File: src/rtl/t_toggle_counter_pkg.sv
// ============================================================================
// Module : t_cnt_pkg
// Brief  : Shared defaults and effective-modulus helper for t_toggle_counter.
// Rev    : 1.0  initial release
// ============================================================================
`default_nettype none

package t_cnt_pkg;

  localparam int unsigned c_width_default   = 4;
  localparam int unsigned c_modulus_default = 10;

  // MODULUS of 0 selects the full 2**WIDTH range.
  function automatic int unsigned mod_of(input int unsigned width, input int unsigned modulus);
    return (modulus == 0) ? (32'd1 << width) : modulus;
  endfunction

endpackage

`default_nettype wire

File: src/rtl/t_toggle_counter_if.sv
// ============================================================================
// Module : t_toggle_counter_if
// Brief  : Control/status bundle of the toggle counter (master drives controls).
// Rev    : 1.0  initial release
// ============================================================================
`default_nettype none

interface t_toggle_counter_if
  import t_cnt_pkg::*;
#(
  parameter int WIDTH = c_width_default
);

  logic             en;
  logic             up;
  logic             load;
  logic [WIDTH-1:0] load_val;
  logic [WIDTH-1:0] count;
  logic [WIDTH-1:0] count_bar;
  logic [WIDTH-1:0] t_vec;
  logic             tc;

  modport master (
    output en, up, load, load_val,
    input  count, count_bar, t_vec, tc
  );

  modport slave (
    input  en, up, load, load_val,
    output count, count_bar, t_vec, tc
  );

endinterface

`default_nettype wire

File: src/rtl/t_toggle_counter_stage.sv
// ============================================================================
// Module : t_stage
// Brief  : Single T flip-flop cell with synchronous active-high reset.
// Rev    : 1.0  initial release
// ============================================================================
`default_nettype none

module t_stage (
  input  logic clk,
  input  logic reset,
  input  logic t,
  output logic q,
  output logic q_bar
);

  logic q_q;
  logic q_d;

  assign q_d = t ? ~q_q : q_q;

  always_ff @(posedge clk) begin
    if (reset) begin
      q_q <= 1'b0;
    end else begin
      q_q <= q_d;
    end
  end

  assign q     = q_q;
  assign q_bar = ~q_q;

endmodule

`default_nettype wire

File: src/rtl/t_toggle_counter.sv
// ============================================================================
// Module : t_toggle_counter
// Brief  : Modulo-N up/down counter driving a row of T stages with per-bit
//          toggle enables. Optional parallel load under macro T_CNT_LOAD_EN.
// Rev    : 1.0  initial release
// ============================================================================
`default_nettype none

module t_toggle_counter
  import t_cnt_pkg::*;
#(
  parameter int WIDTH   = c_width_default,
  parameter int MODULUS = c_modulus_default
) (
  input  logic                clk,
  input  logic                reset,
  t_toggle_counter_if.slave   bus
);

  localparam int unsigned      c_mod = mod_of(WIDTH, MODULUS);
  localparam logic [WIDTH-1:0] c_max = WIDTH'(c_mod - 1);
  localparam logic [WIDTH:0]   c_mod_ext = (WIDTH+1)'(c_mod);

  logic [WIDTH-1:0] count_q;
  logic [WIDTH-1:0] count_bar_w;
  logic [WIDTH-1:0] next_d;
  logic [WIDTH-1:0] t_vec_d;
  logic             tc_d;
  logic             load_act;

`ifdef T_CNT_LOAD_EN
  assign load_act = bus.load;
`else
  logic unused_load;
  assign load_act    = 1'b0;
  assign unused_load = bus.load;
`endif

  always_comb begin
    next_d  = count_q;
    t_vec_d = '0;
    tc_d    = bus.up ? (count_q == c_max) : (count_q == '0);
    if (load_act) begin
      // Out-of-range load values fold to zero so the count never leaves 0..MOD-1.
      next_d  = ({1'b0, bus.load_val} >= c_mod_ext) ? '0 : bus.load_val;
      t_vec_d = count_q ^ next_d;
    end else begin
      if (bus.up) begin
        next_d = (count_q == c_max) ? '0 : count_q + WIDTH'(1);
      end else begin
        next_d = (count_q == '0) ? c_max : count_q - WIDTH'(1);
      end
      t_vec_d = bus.en ? (count_q ^ next_d) : '0;
      tc_d    = bus.en & tc_d;
    end
  end

  for (genvar i = 0; i < WIDTH; i++) begin : g_stage
    t_stage u_stage (
      .clk   (clk),
      .reset (reset),
      .t     (t_vec_d[i]),
      .q     (count_q[i]),
      .q_bar (count_bar_w[i])
    );
  end

  assign bus.count     = count_q;
  assign bus.count_bar = count_bar_w;
  assign bus.t_vec     = t_vec_d;
  assign bus.tc        = tc_d;

endmodule

`default_nettype wire

File: src/flat_wrapper.sv
// flat-port wrapper written by rule: the top's interface ports become plain ports
module t_toggle_counter_flat import t_cnt_pkg::*;
#(
  parameter int WIDTH   = c_width_default,
  parameter int MODULUS = c_modulus_default
)
  (clk, reset, bus_en, bus_up, bus_load, bus_load_val, bus_count, bus_count_bar, bus_t_vec, bus_tc);
  t_toggle_counter_if #(.WIDTH(WIDTH)) bus_i ();
  input  logic clk;
  input  logic reset;
  input wire logic [$bits(bus_i.en)-1:0] bus_en;
  input wire logic [$bits(bus_i.up)-1:0] bus_up;
  input wire logic [$bits(bus_i.load)-1:0] bus_load;
  input wire logic [$bits(bus_i.load_val)-1:0] bus_load_val;
  output wire logic [$bits(bus_i.count)-1:0] bus_count;
  output wire logic [$bits(bus_i.count_bar)-1:0] bus_count_bar;
  output wire logic [$bits(bus_i.t_vec)-1:0] bus_t_vec;
  output wire logic [$bits(bus_i.tc)-1:0] bus_tc;
  assign bus_i.en = bus_en;
  assign bus_i.up = bus_up;
  assign bus_i.load = bus_load;
  assign bus_i.load_val = bus_load_val;
  assign bus_count = bus_i.count;
  assign bus_count_bar = bus_i.count_bar;
  assign bus_t_vec = bus_i.t_vec;
  assign bus_tc = bus_i.tc;
  t_toggle_counter #(.WIDTH(WIDTH), .MODULUS(MODULUS)) u_core (.clk(clk), .reset(reset), .bus(bus_i));
endmodule
File: config.mk
export PLATFORM = asap7
export DESIGN_NAME = t_toggle_counter_flat
export DESIGN_NICKNAME = d
export VERILOG_FILES = /design/src/rtl/t_toggle_counter_pkg.sv /design/src/rtl/t_toggle_counter_if.sv /design/src/rtl/t_toggle_counter_stage.sv /design/src/rtl/t_toggle_counter.sv /design/src/flat_wrapper.sv
export SDC_FILE = /design/constraint.sdc
export NUM_CORES = 1
export LEC_CHECK = 0
export BUFFER_PORTS_ARGS = -buffer_cell BUFx3_ASAP7_75t_R
export CAP_MARGIN = 20
export CORE_AREA = 2 2 6.1 6.3
export CORNER = TC
export CTS_CLUSTER_SIZE = 14
export DETAILED_ROUTE_END_ITERATION = 8
export DIE_AREA = 0 0 8.1 8.3
export GPL_TIMING_DRIVEN = 0
export HOLD_SLACK_MARGIN = 3.0
export PLACE_DENSITY = 0.66
export SLEW_MARGIN = 10
export SYNTH_ARGS = -nofsm -noshare
export SYNTH_HDL_FRONTEND = slang
export SYNTH_SLANG_ARGS = --single-unit
File: constraint.sdc
# times in ps, capacitances in fF
create_clock -name clk -period 190 [get_ports clk]
set_input_delay 19 -clock clk [delete_from_list [all_inputs] [get_ports clk]]
set_output_delay 19 -clock clk [all_outputs]
set_load 10 [all_outputs]
* After elaboration in Yosys (flattened, before gate mapping)
Cells that the tools add are included.
Storage, ports and cells: bits in registers 4, input port bits 9, output and inout port bits 13, logic and storage cells 19
Cells by class: $add $sub $neg 2, equality and inequality tests 1, multiplexer cells 5, bitwise logic cells 6, reductions and logical operators 1
Operators with widths (count):
- $mux W4 | 4
- $add A4 B1 Y4 const B | 1
- $eq A4 B4 Y1 const B | 1
- $logic_not A4 Y1 | 1
- $not A1 Y1 | 4
- $sub A4 B1 Y4 const B | 1
- $xor A4 B4 Y4 | 1
- $and A1 B1 Y1 | 1
- $mux W1 | 1

* Longest topological paths before layout
Gate-level depths: netlist of the first run.
word-level depth 5, depth in mapped cells 6, mapped depth without buffers 5

* Cells and area by module
Synthesis of the first run repeated with hierarchy kept, for this count alone.
Unflattened totals: cells, all modules 38, area total of the unflattened synthesis 4.636 µm²
Modules (own cells, without submodules):
- t_stage | instances 4, cells an instance 4, area an instance 0.656 µm², sequential area each 0.292 µm²
- t_toggle_counter | instances 1, cells an instance 22, area an instance 2.012 µm², sequential area each 0.000 µm²

* Least setup slack after synthesis of the first run
Ideal clock, no wire load.
kind reg2out, from reg u_core.g_stage[1].u_stage.q_q, to out bus_t_vec[3], data arrival time 204.8 ps, data required time 171.0 ps, slack -33.8 ps, stages on the path, launching flop included 6, buffers on the path 1, cells stage by stage DFFHQNx1 NAND2x1 OR3x1 AND3x2 NOR2x1 BUFx2
On the way: word-level cells in the longest chain between the ends 5, elaborated cells between the ends (all ways) 9, classes of those cells 2 x add/sub; 1 x eq/ne; 4 x mux; 1 x bitwise; 1 x reduce/logical
Ends and longest elaborated chain:
- from (decl) | line t_toggle_counter_stage.sv:16 | logic q_q;
- from (signal assigned) | line t_toggle_counter_stage.sv:25 | q_q <= q_d;
- $sub A4 B1 Y4 (tied with other cells) | line t_toggle_counter.sv:51 | next_d = (count_q == '0) ? c_max : count_q - WIDTH'(1);
- $mux W4, on equally long branches | line t_toggle_counter.sv:51, t_toggle_counter.sv:49
- $mux W4 (*) | line t_toggle_counter.sv:48 | if (bus.up) begin
- $xor A4 B4 Y4 (*) | line t_toggle_counter.sv:53 | t_vec_d = bus.en ? (count_q ^ next_d) : '0;
- $mux W4 (*) | line t_toggle_counter.sv:53
- to (decl) | line flat_wrapper.sv:17 | output wire logic [$bits(bus_i.t_vec)-1:0] bus_t_vec;
Mark *: on every way between the ends. The rest lies on a longest branch, timed or not.

* Worst setup path after layout of the first run
from reg u_core.g_stage[1].u_stage.q_q, to out bus_t_vec[2]
Same word-level chain as after synthesis.

==> flow_metrics.tcl, run 1 <==
set metrics [dict create \
    run_status "complete, but fails checks" \
    violations "negative setup slack" \
    dp_slack_ps -40.50 \
    syn_area_per_cell_um2 0.1089 \
    rows 15 \
    vdd_drop_max_v 0.003624 \
    reg2reg_to "u_core.g_stage[2].u_stage.q" \
    wl_m3_um 55 \
    cts.htree.levels 1 \
    switchingPower_uw 61.94 \
    die_w_um 8.100 \
    drv_cap 0 \
    slew_violations 0 \
    port_buffers 16 \
    cts_buffers 3 \
    clock-sinks 4 \
    ys.warnings.count 1 \
    setup_tns_ps -306.2 \
    grt_max_degree 9 \
    worst_slack_ps -57.68 \
    fillers 84 \
    slew-limit-headroom 0.8496 \
    grt_pass1_wl_um 206 \
    intPower_uw 98.22 \
    setup_viol 8 \
    synth_nets 62 \
    grt_pass1_vias 488 \
    crit_path_max_fanout 6 \
    drive_gt1_frac 0.7407 \
    clockPowerShare 0.200 \
    skew_ps 2.236 \
    power_frac_comb 0.602 \
    final_cells 111 \
    critPathRequiredTime_ps 171 \
    worst_r2r_path_depth 7 \
    r2r_start "u_core.g_stage[1].u_stage.q" \
    synthDistinctLibCells 23 \
    min_to "u_core.g_stage[1].u_stage.q" \
    hold_depth 3 \
    leakagePower_uw 0.01410 \
    synthesis.area_um2 5.774 \
    ys_ff_latch 4 \
    worstHoldPathType "in -> reg" \
    startpoint_type "register" \
    hold_viol_final 0 \
    root_buffer "BUFx2" \
    dp.cells 99 \
    holdWs_ps 7.550 \
    p_per_area_nw_per_um2 15010 \
    clk_latency_ps 35 \
    r2r_setup_slack_ps -40 \
    drtAntennaViolNets 0 \
    fmax_mhz 4037 \
    drc 0 \
    fin_nets 91 \
    largest_reg_flops 4 \
    vias 483 \
    avgRoutedWirePerCell_um 1.153 \
    cts_tree "done" \
    drt_iter0_drc 4 \
    wl_m4_um 19 \
    p_seq_frac 0.198 \
    synth-seq-area-share 0.2020 \
    p_sw_frac 0.3867 \
    end_kind "primary output" \
    critPathArrivalTime_ps 229 \
    via_per_inst 4.351 \
    m2_length_um 45 \
    syn_inst 53 \
    die_y_um 8.300 \
    ioPinCount 22 \
    top_layer "M5" \
    rsz0062_at_grt "yes" \
    overflow 0 \
    hp-start "reset" \
    gp_congestion 0.4949 \
    period_share 1.304 \
    drt_first_pass_iters 2 \
    num_antenna_cells 0 \
    hpwl_um 96.10 \
    core_um2 16.18 \
    critPathKind "reg -> out" \
    dieArea_um2 67.23 \
    clk_pin_slew_worst_paths_ps 10 \
    grt.total_usage 0.02463 \
    drt_wl_total_um 128 \
    syn2layout_area_growth_pct 84.84 \
    start_util 0.3568 \
    clk_path_buf_depth 2 \
    finalCriticalPeriod_ps 247.7 \
    worst_slew_pin_slew_ps 48.14 \
]
-- layout make-up --
cell class / instances / area, um2 / area share
clock buffers: 4 / 0.2916 / 0.02732
plain buffers: 9 / 0.9040 / 0.08470
well taps: 30 / 0.8748 / 0.08197
flip-flops and latches: 4 / 1.196 / 0.1120
repair buffers: 29 / 3.660 / 0.3429
inverters: 7 / 0.4374 / 0.04098
multi-input cells: 28 / 3.310 / 0.3101
-- kinds of logic after synthesis --
kind of cell / after synthesis / synth area share
AOI/OAI and AO/OA: 6 / 0.1237
xor gates and xnor gates: 4 / 0.1136
buffers and inverters: 21 / 0.2652
DFF: 4 / 0.2020
and+or+nand+nor: 18 / 0.2955
-- per-layer routing --
metal / GRT usage / up-vias
M6: 0 / 0
M4: 0.02220 / 11
M5: 0.01556 / 0
M3: 0.04178 / 25
M2: 0.04346 / 233
M1: - / 214
M7: 0 / -
-- synthesized netlist by cell type --
| cell | instances | area (um2) |
|---|---|---|
| BUFx2 | 12 | 0.8748 |
| INVx1 | 5 | 0.2187 |
| OR3x1 | 5 | 0.4374 |
| DFFHQNx1 | 4 | 1.166 |
| NAND2x1 | 3 | 0.2624 |
| AND3x1 | 2 | 0.1750 |
| AND3x2 | 2 | 0.2041 |
| BUFx6f | 2 | 0.2916 |
| INVx3 | 2 | 0.1458 |
| OR4x1 | 2 | 0.2041 |
| XOR2x2 | 2 | 0.3208 |
| AND2x2 | 1 | 0.08748 |
| AND2x4 | 1 | 0.1458 |
| AND4x1 | 1 | 0.1021 |
| AO21x1 | 1 | 0.08748 |
| AOI211x1 | 1 | 0.1750 |
| AOI21x1 | 1 | 0.1166 |
| NOR2x1 | 1 | 0.08748 |
| OA211x2 | 1 | 0.1166 |
| OA21x2 | 1 | 0.1021 |
| OAI21x1 | 1 | 0.1166 |
| XNOR2x1 | 1 | 0.1750 |
| XNOR2x2 | 1 | 0.1604 |
-- placed cells by master (no fill, tap or decap), types with 2 or more instances in the layout --
| cell type | instances |
|---|---|
| XOR2x2 | 2 |
| INVx4 | 2 |
| INVx1 | 3 |
| OR4x1 | 2 |
| NAND2x1 | 2 |
| BUFx2 | 9 |
| DFFHQNx1 | 2 |
| BUFx6f | 10 |
| BUFx3 | 18 |
| DFFHQNx2 | 2 |
| OR3x1 | 5 |
| AND3x2 | 2 |
| BUFx12f | 4 |
-- power by group through the flow --
stage               Combinational (uW)  Clock (uW)  Sequential (uW)
floorplan                         60.1           0             32.3
global placement                  74.5           0             32.6
detailed placement                74.7           0             32.6
CTS                               92.0        32.5             31.9
global route                      99.3        33.2             32.0
finish                            96.4        32.0             31.7
-- how the worst max path moves through the flow --
stage	start	end	slack [ps]	cells past startpoint
detailed placement	u_core.g_stage[1].u_stage.q	bus_t_vec[3]	-41	6
floorplan	u_core.g_stage[1].u_stage.q	u_core.g_stage[3].u_stage.q	-19	5
global route	u_core.g_stage[1].u_stage.q	bus_t_vec[2]	-64	6
CTS	u_core.g_stage[1].u_stage.q	bus_t_vec[2]	-59	6
finish	u_core.g_stage[1].u_stage.q	bus_t_vec[2]	-58	6
global placement	u_core.g_stage[1].u_stage.q	bus_t_vec[3]	-39	6
-- worst max-delay path: stages (launching register included) --
cell and delay (ps):
DFFHQNx2 74, BUFx6f 28, INVx4 7, AND3x1 23, OA21x2 24, BUFx6f 18
BUFx12f 18
-- repair_timing --
action / in CTS / in global routing
endpoints found under the setup margin: 11 / 13
pin swaps: 7 / 1
hold endpoints to repair: 1 / 0
resized for setup: 29 / 6
setup buffers: 6 / 7
hold buffers: 1 / 0
cloned: 0 / 0
-- through the flow --
step                  util  instance area [um2]  power (uW)
floorplan                -                6.036       92.46
global placement    0.5135                8.311       107.1
detailed placement  0.5135                8.311       107.3
CTS                 0.6315                10.22       156.5
global route        0.6595                10.67       164.5
finish              0.6595                10.67       160.2
(Power assumes the default switching activity.)
==> inputs of run 2 (changes only) <==
ABC_AREA = 1   (was default)
PLACE_DENSITY = 0.81   (was 0.66)
clock period = 295 ps   (was 190 ps; I/O delays follow)
==> flow_metrics.tcl, run 2 <==
set metrics [dict create \
    run_status "finished clean" \
    start_util 0.5153 \
    clk_latency_ps 34 \
    vdd_drop_max_v 0.002103 \
    grt_pass1_vias 599 \
    ioPinCount 22 \
    leakagePower_uw 0.01117 \
    drt_wl_total_um 142 \
    yosys_most_used_dff "DFFHQNx1" \
    power_frac_comb 0.620 \
    worst_slew_pin_slew_ps 54.02 \
    vias 568 \
    fillers 99 \
    synthDistinctLibCells 23 \
    path_delay_family "buffers and inverters" \
    syn_area_per_cell_um2 0.1158 \
    largest_reg_flops 4 \
    end_kind "primary output" \
    synth_common_cells "NAND2x1 (13), BUFx2 (12), AOI21x1 (6), INVx1 (5)" \
    die_w_um 8.100 \
    dieArea_um2 67.23 \
    skew_ps 1.010 \
    syn_inst 72 \
    num_antenna_cells 0 \
    synth_area_leaders "DFFHQNx1 (14%), NAND2x1 (14%), BUFx2 (10%), AOI21x1 (8.4%), BUFx12f (6.3%)" \
    finalCriticalPeriod_ps 280.0 \
    switchingPower_uw 42.98 \
    overflow 0 \
    intPower_uw 50.79 \
    p_seq_frac 0.205 \
    grt_pass1_wl_um 249 \
    ff_latch_area_um2 1.166 \
    postCtsHoldBufs 0 \
    holdWs_ps 4.029 \
    final_util 0.6856 \
    drt_iter0_drc 13 \
    rows 15 \
    clk_pin_slew_worst_paths_ps 9 \
    critPathRequiredTime_ps 266 \
    crit_path_max_fanout 5 \
    drtAntennaViolNets 0 \
    layout_common_cells "BUFx3 (18), BUFx2 (14), NAND2x1 (13), AOI21x1 (6)" \
    cpMaxStageDelayCell "DFFHQNx1" \
    path_buf_inv 4 \
    fmax_mhz 3571 \
    critPathKind "reg -> out" \
    clockPowerShare 0.175 \
    p_per_area_nw_per_um2 8452 \
    hold_viol_final 0 \
    clk_path_buf_depth 2 \
    ys_ff_latch 4 \
    syn2layout_area_growth_pct 33.04 \
    startpoint_type "register" \
    yosysMostFrequentCell "NAND2x1" \
    critPathArrivalTime_ps 251 \
    crit_chain "BUFx12 -> BUFx3 -> NOR2x2 -> NAND3x2 -> AOI21x1 -> BUFx2 -> BUFx3" \
    synth_nets 81 \
    async_flop_share 0 \
    slew-limit-headroom 0.8312 \
    synthesis.area_um2 8.340 \
    dp_slack_ps 25.03 \
    drive_gt1_frac 0.5914 \
    grt.total_usage 0.02923 \
    hpwl_um 123.4 \
    core_um2 16.18 \
    ys.warnings.count 1 \
    power_uw 93.78 \
    multiInputGateArea_um2 4.811 \
    die_y_um 8.300 \
    cts_tree "done" \
    synth-seq-area-share 0.1399 \
    cts.htree.levels 1 \
    grt_max_degree 7 \
    fin_nets 104 \
    worstHoldPathType "in -> reg" \
    drv_cap 0 \
    setup_tns_ps 0 \
    rsz0062_at_grt "no" \
    final_common_cell "BUFx3" \
    drc 0 \
    root_buffer "BUFx2" \
    slowest_delay_ps 54 \
    synth.largest_area_cell "DFFHQNx1" \
    via_per_inst 4.618 \
    port_buffers 15 \
    worst_slack_ps 14.96 \
    critical_path.most_common_cell "BUFx3" \
    setup_viol 0 \
    p_sw_frac 0.4583 \
    cts_buffers 3 \
    gp_congestion 0.4890 \
    clock-sinks 4 \
    yosys.area.top_type_share 0.1399 \
    period_share 0.9493 \
    slew_violations 0 \
    avgRoutedWirePerCell_um 1.154 \
    drt_first_pass_iters 2 \
]
-- run 2: repair_timing --
item                                    4_1_cts  5_1_grt
endpoints found under the setup margin        1        1
cloned                                        0        0
resized for setup                             5        1
setup buffers                                 4        0
pin swaps                                     2        1
-- run 2: metal layers --
layer,global-route usage,vias to the layer above,part of all wire,routed length [um]
M4,0.009598,12,0.077,11
M5,0.02302,0,0.077,11
M7,0,-,0,0
M3,0.06035,20,0.48,68
M1,-,249,-,-
M2,0.05023,287,0.35,50
M6,0,0,0,0
-- run 2: cell families (layout without fill, tap and decap cells) --
family / after synthesis / in the layout / share of synthesized area
compound gates: 13 / 13 / 0.1731
buf+inv: 25 / 46 / 0.2902
flops: 4 / 4 / 0.1399
simple gates: 30 / 30 / 0.3969
-- run 2: worst paths after layout --
kind / depth (start not counted) / end / from / slack [ps]
max: 7 / bus_t_vec[3] / u_core.g_stage[0].u_stage.q / 15
min: 2 / u_core.g_stage[2].u_stage.q / reset / 4
max reg2reg: 8 / u_core.g_stage[1].u_stage.q / u_core.g_stage[1].u_stage.q / 77
min reg2reg: 3 / u_core.g_stage[2].u_stage.q / u_core.g_stage[2].u_stage.q / 89
-- run 2: power by group through the flow --
| stage | logic (uW) | registers, uW | clock network [uW] |
|---|---|---|---|
| after floorplan | 46.8 | 19.7 | 0 |
| after global placement | 55.6 | 19.8 | 0 |
| after detailed placement | 55.9 | 19.9 | 0 |
| after CTS | 58.5 | 19.3 | 16.4 |
| after global routing | 60.2 | 19.3 | 17.5 |
| final | 58.1 | 19.2 | 16.4 |
-- run 2: stage by stage --
step,cell area (um2),std cells
final,11.10,123
after global routing,11.10,123
after CTS,11.08,123
after detailed placement,10.53,117
after global placement,10.53,117
after floorplan,8.340,72
-- run 2: worst register-to-register path, delay by kind of cell (launching register included) --
kind	cells	stage delay, ps
DFF	1	55
and+or+nand+nor	3	53
buffers and inverters	3	64
AOI/OAI and AO/OA	2	34
-- run 2: area by class of cell --
type	instances	share of cell area
well taps	30	0.07884
clock buffers	3	0.01971
plain buffers	15	0.1406
flip-flops and latches	4	0.1051
repair buffers	19	0.1551
multi-input cells	43	0.4336
inverters	9	0.06702
==> inputs of run 3 (changes only) <==
CORE_AREA = 3 3 7.1 7.3   (was 2 2 6.1 6.3)
DIE_AREA = 0 0 10.1 10.3   (was 0 0 8.1 8.3)
==> flow_metrics.tcl, run 3 (synthesis results as in run 2) <==
set metrics [dict create \
    p_per_area_nw_per_um2 8364 \
    largest_reg_flops 4 \
    grt_pass1_vias 595 \
    clk_pin_slew_worst_paths_ps 9 \
    fillers 102 \
    holdWs_ps 4.799 \
    critPathArrivalTime_ps 256 \
    drc 0 \
    run_status "finished clean" \
    finalCriticalPeriod_ps 285.9 \
    gp_congestion 0.4581 \
    switchingPower_uw 43.14 \
    grt_pass1_wl_um 263 \
    power_frac_comb 0.630 \
    die_w_um 10.10 \
    dp_slack_ps 25.44 \
    port_buffers 15 \
    hp-start "reset" \
    vdd_drop_max_v 0.002061 \
    drive_gt1_frac 0.5957 \
    cts_tree "done" \
    final_cells 124 \
    clk_latency_ps 34 \
    crit_chain "BUFx12 -> AND2x4 -> AOI21x1 -> BUFx3 -> INVx1 -> AND2x2 -> BUFx2 -> BUFx4f" \
    rsz0062_at_grt "yes" \
    crit_path_max_fanout 4 \
    critPathRequiredTime_ps 266 \
    layout_common_cells "BUFx3 (15), BUFx2 (14), NAND2x1 (12), AOI21x1 (6)" \
    cts.htree.levels 1 \
    leakagePower_uw 0.01165 \
    syn2layout_area_growth_pct 36.71 \
    r2r_start "u_core.g_stage[0].u_stage.q" \
    via_per_inst 4.532 \
    vias 562 \
    fin_nets 105 \
    clockPowerShare 0.168 \
    clk_path_buf_depth 2 \
    core_um2 16.40 \
    fmax_mhz 3497 \
    grt_max_degree 7 \
    worst_slew_pin_slew_ps 52.85 \
    drt_wl_total_um 156 \
    startpoint_type "register" \
    cpMaxStageDelayCell "DFFHQNx1" \
    setup_tns_ps 0 \
    overflow 0 \
    worst_slack_ps 9.069 \
    end_kind "primary output" \
    ioPinCount 22 \
    final_common_cell "BUFx3" \
    slew_violations 0 \
    worstHoldPathType "in -> reg" \
    ff_latch_area_um2 1.166 \
    intPower_uw 52.22 \
    crit_path_start "u_core.g_stage[1].u_stage.q" \
    drt_first_pass_iters 4 \
    p_sw_frac 0.4523 \
    p_seq_frac 0.202 \
    slew-limit-headroom 0.8348 \
    num_antenna_cells 0 \
    critPathKind "reg -> out" \
    rows 15 \
    die_y_um 10.30 \
    drtAntennaViolNets 0 \
    clock-sinks 4 \
    cts_buffers 3 \
    hpwl_um 142.3 \
    root_buffer "BUFx2" \
    grt.total_usage 0.02001 \
    drv_cap 0 \
    start_util 0.5085 \
    dp.cells 117 \
    drt_iter0_drc 17 \
    skew_ps 1.055 \
    period_share 0.9693 \
    dieArea_um2 104.0 \
    avgRoutedWirePerCell_um 1.258 \
    setup_viol 0 \
    hold_viol_final 0 \
    multiInputGateArea_um2 4.870 \
    slowest_delay_ps 54 \
]
[run 3: per-layer routing]
metal	up-vias	wire [um]	GRT usage
M1	251	-	-
M2	277	51	0.03344
M3	20	82	0.03972
M4	14	15	0.009823
M5	0	6	0.01482
M6	0	0	0
M7	-	0	0
[run 3: area by class of cell]
cell class	instances	area share
Clock buffer	3	0.01918
Inverter	9	0.06394
Tap cell	30	0.07673
Multi-Input combinational cell	43	0.4271
Sequential cell	4	0.1023
Timing Repair Buffer	20	0.1739
Buffer	15	0.1368
[run 3: final timing paths]
check	slack [ps]	endpoint	cells past startpoint
setup / recovery	9	bus_t_vec[2]	8
hold reg to reg	88	u_core.g_stage[2].u_stage.q	3
hold / removal	5	u_core.g_stage[2].u_stage.q	2
setup reg to reg	70	u_core.g_stage[1].u_stage.q	9
[run 3: metrics by stage]
stage / util / power (uW) / cell area [um2]
global route: 0.6951 / 98.46 / 11.40
global placement: 0.6418 / 75.76 / 10.53
detailed placement: 0.6418 / 76.05 / 10.53
CTS: 0.6827 / 95.10 / 11.20
finish: 0.6951 / 95.37 / 11.40
floorplan: - / 66.50 / 8.340
[run 3: worst max-delay path: cells and delay by family (launching register included)]
| kind | cells | cell delay (ps) |
|---|---|---|
| buf+inv | 5 | 106 |
| flops | 1 | 54 |
| simple gates | 2 | 43 |
| compound gates | 1 | 16 |
[run 3: power groups by stage]
| stage | Sequential (uW) | Clock [uW] | Combinational (uW) |
|---|---|---|---|
| after floorplan | 19.7 | 0 | 46.8 |
| after global placement | 19.8 | 0 | 55.9 |
| after detailed placement | 19.9 | 0 | 56.2 |
| after CTS | 19.2 | 16.2 | 59.6 |
| after global routing | 19.3 | 16.5 | 62.6 |
| final | 19.2 | 16.0 | 60.1 |
[run 3: repair_timing]
action | 4_1_cts | 5_1_grt
setup buffers | 4 | 1
setup endpoints to repair | 1 | 2
gates resized for setup | 6 | 2
pin swaps | 3 | 0
hold buffers | 0 | 0
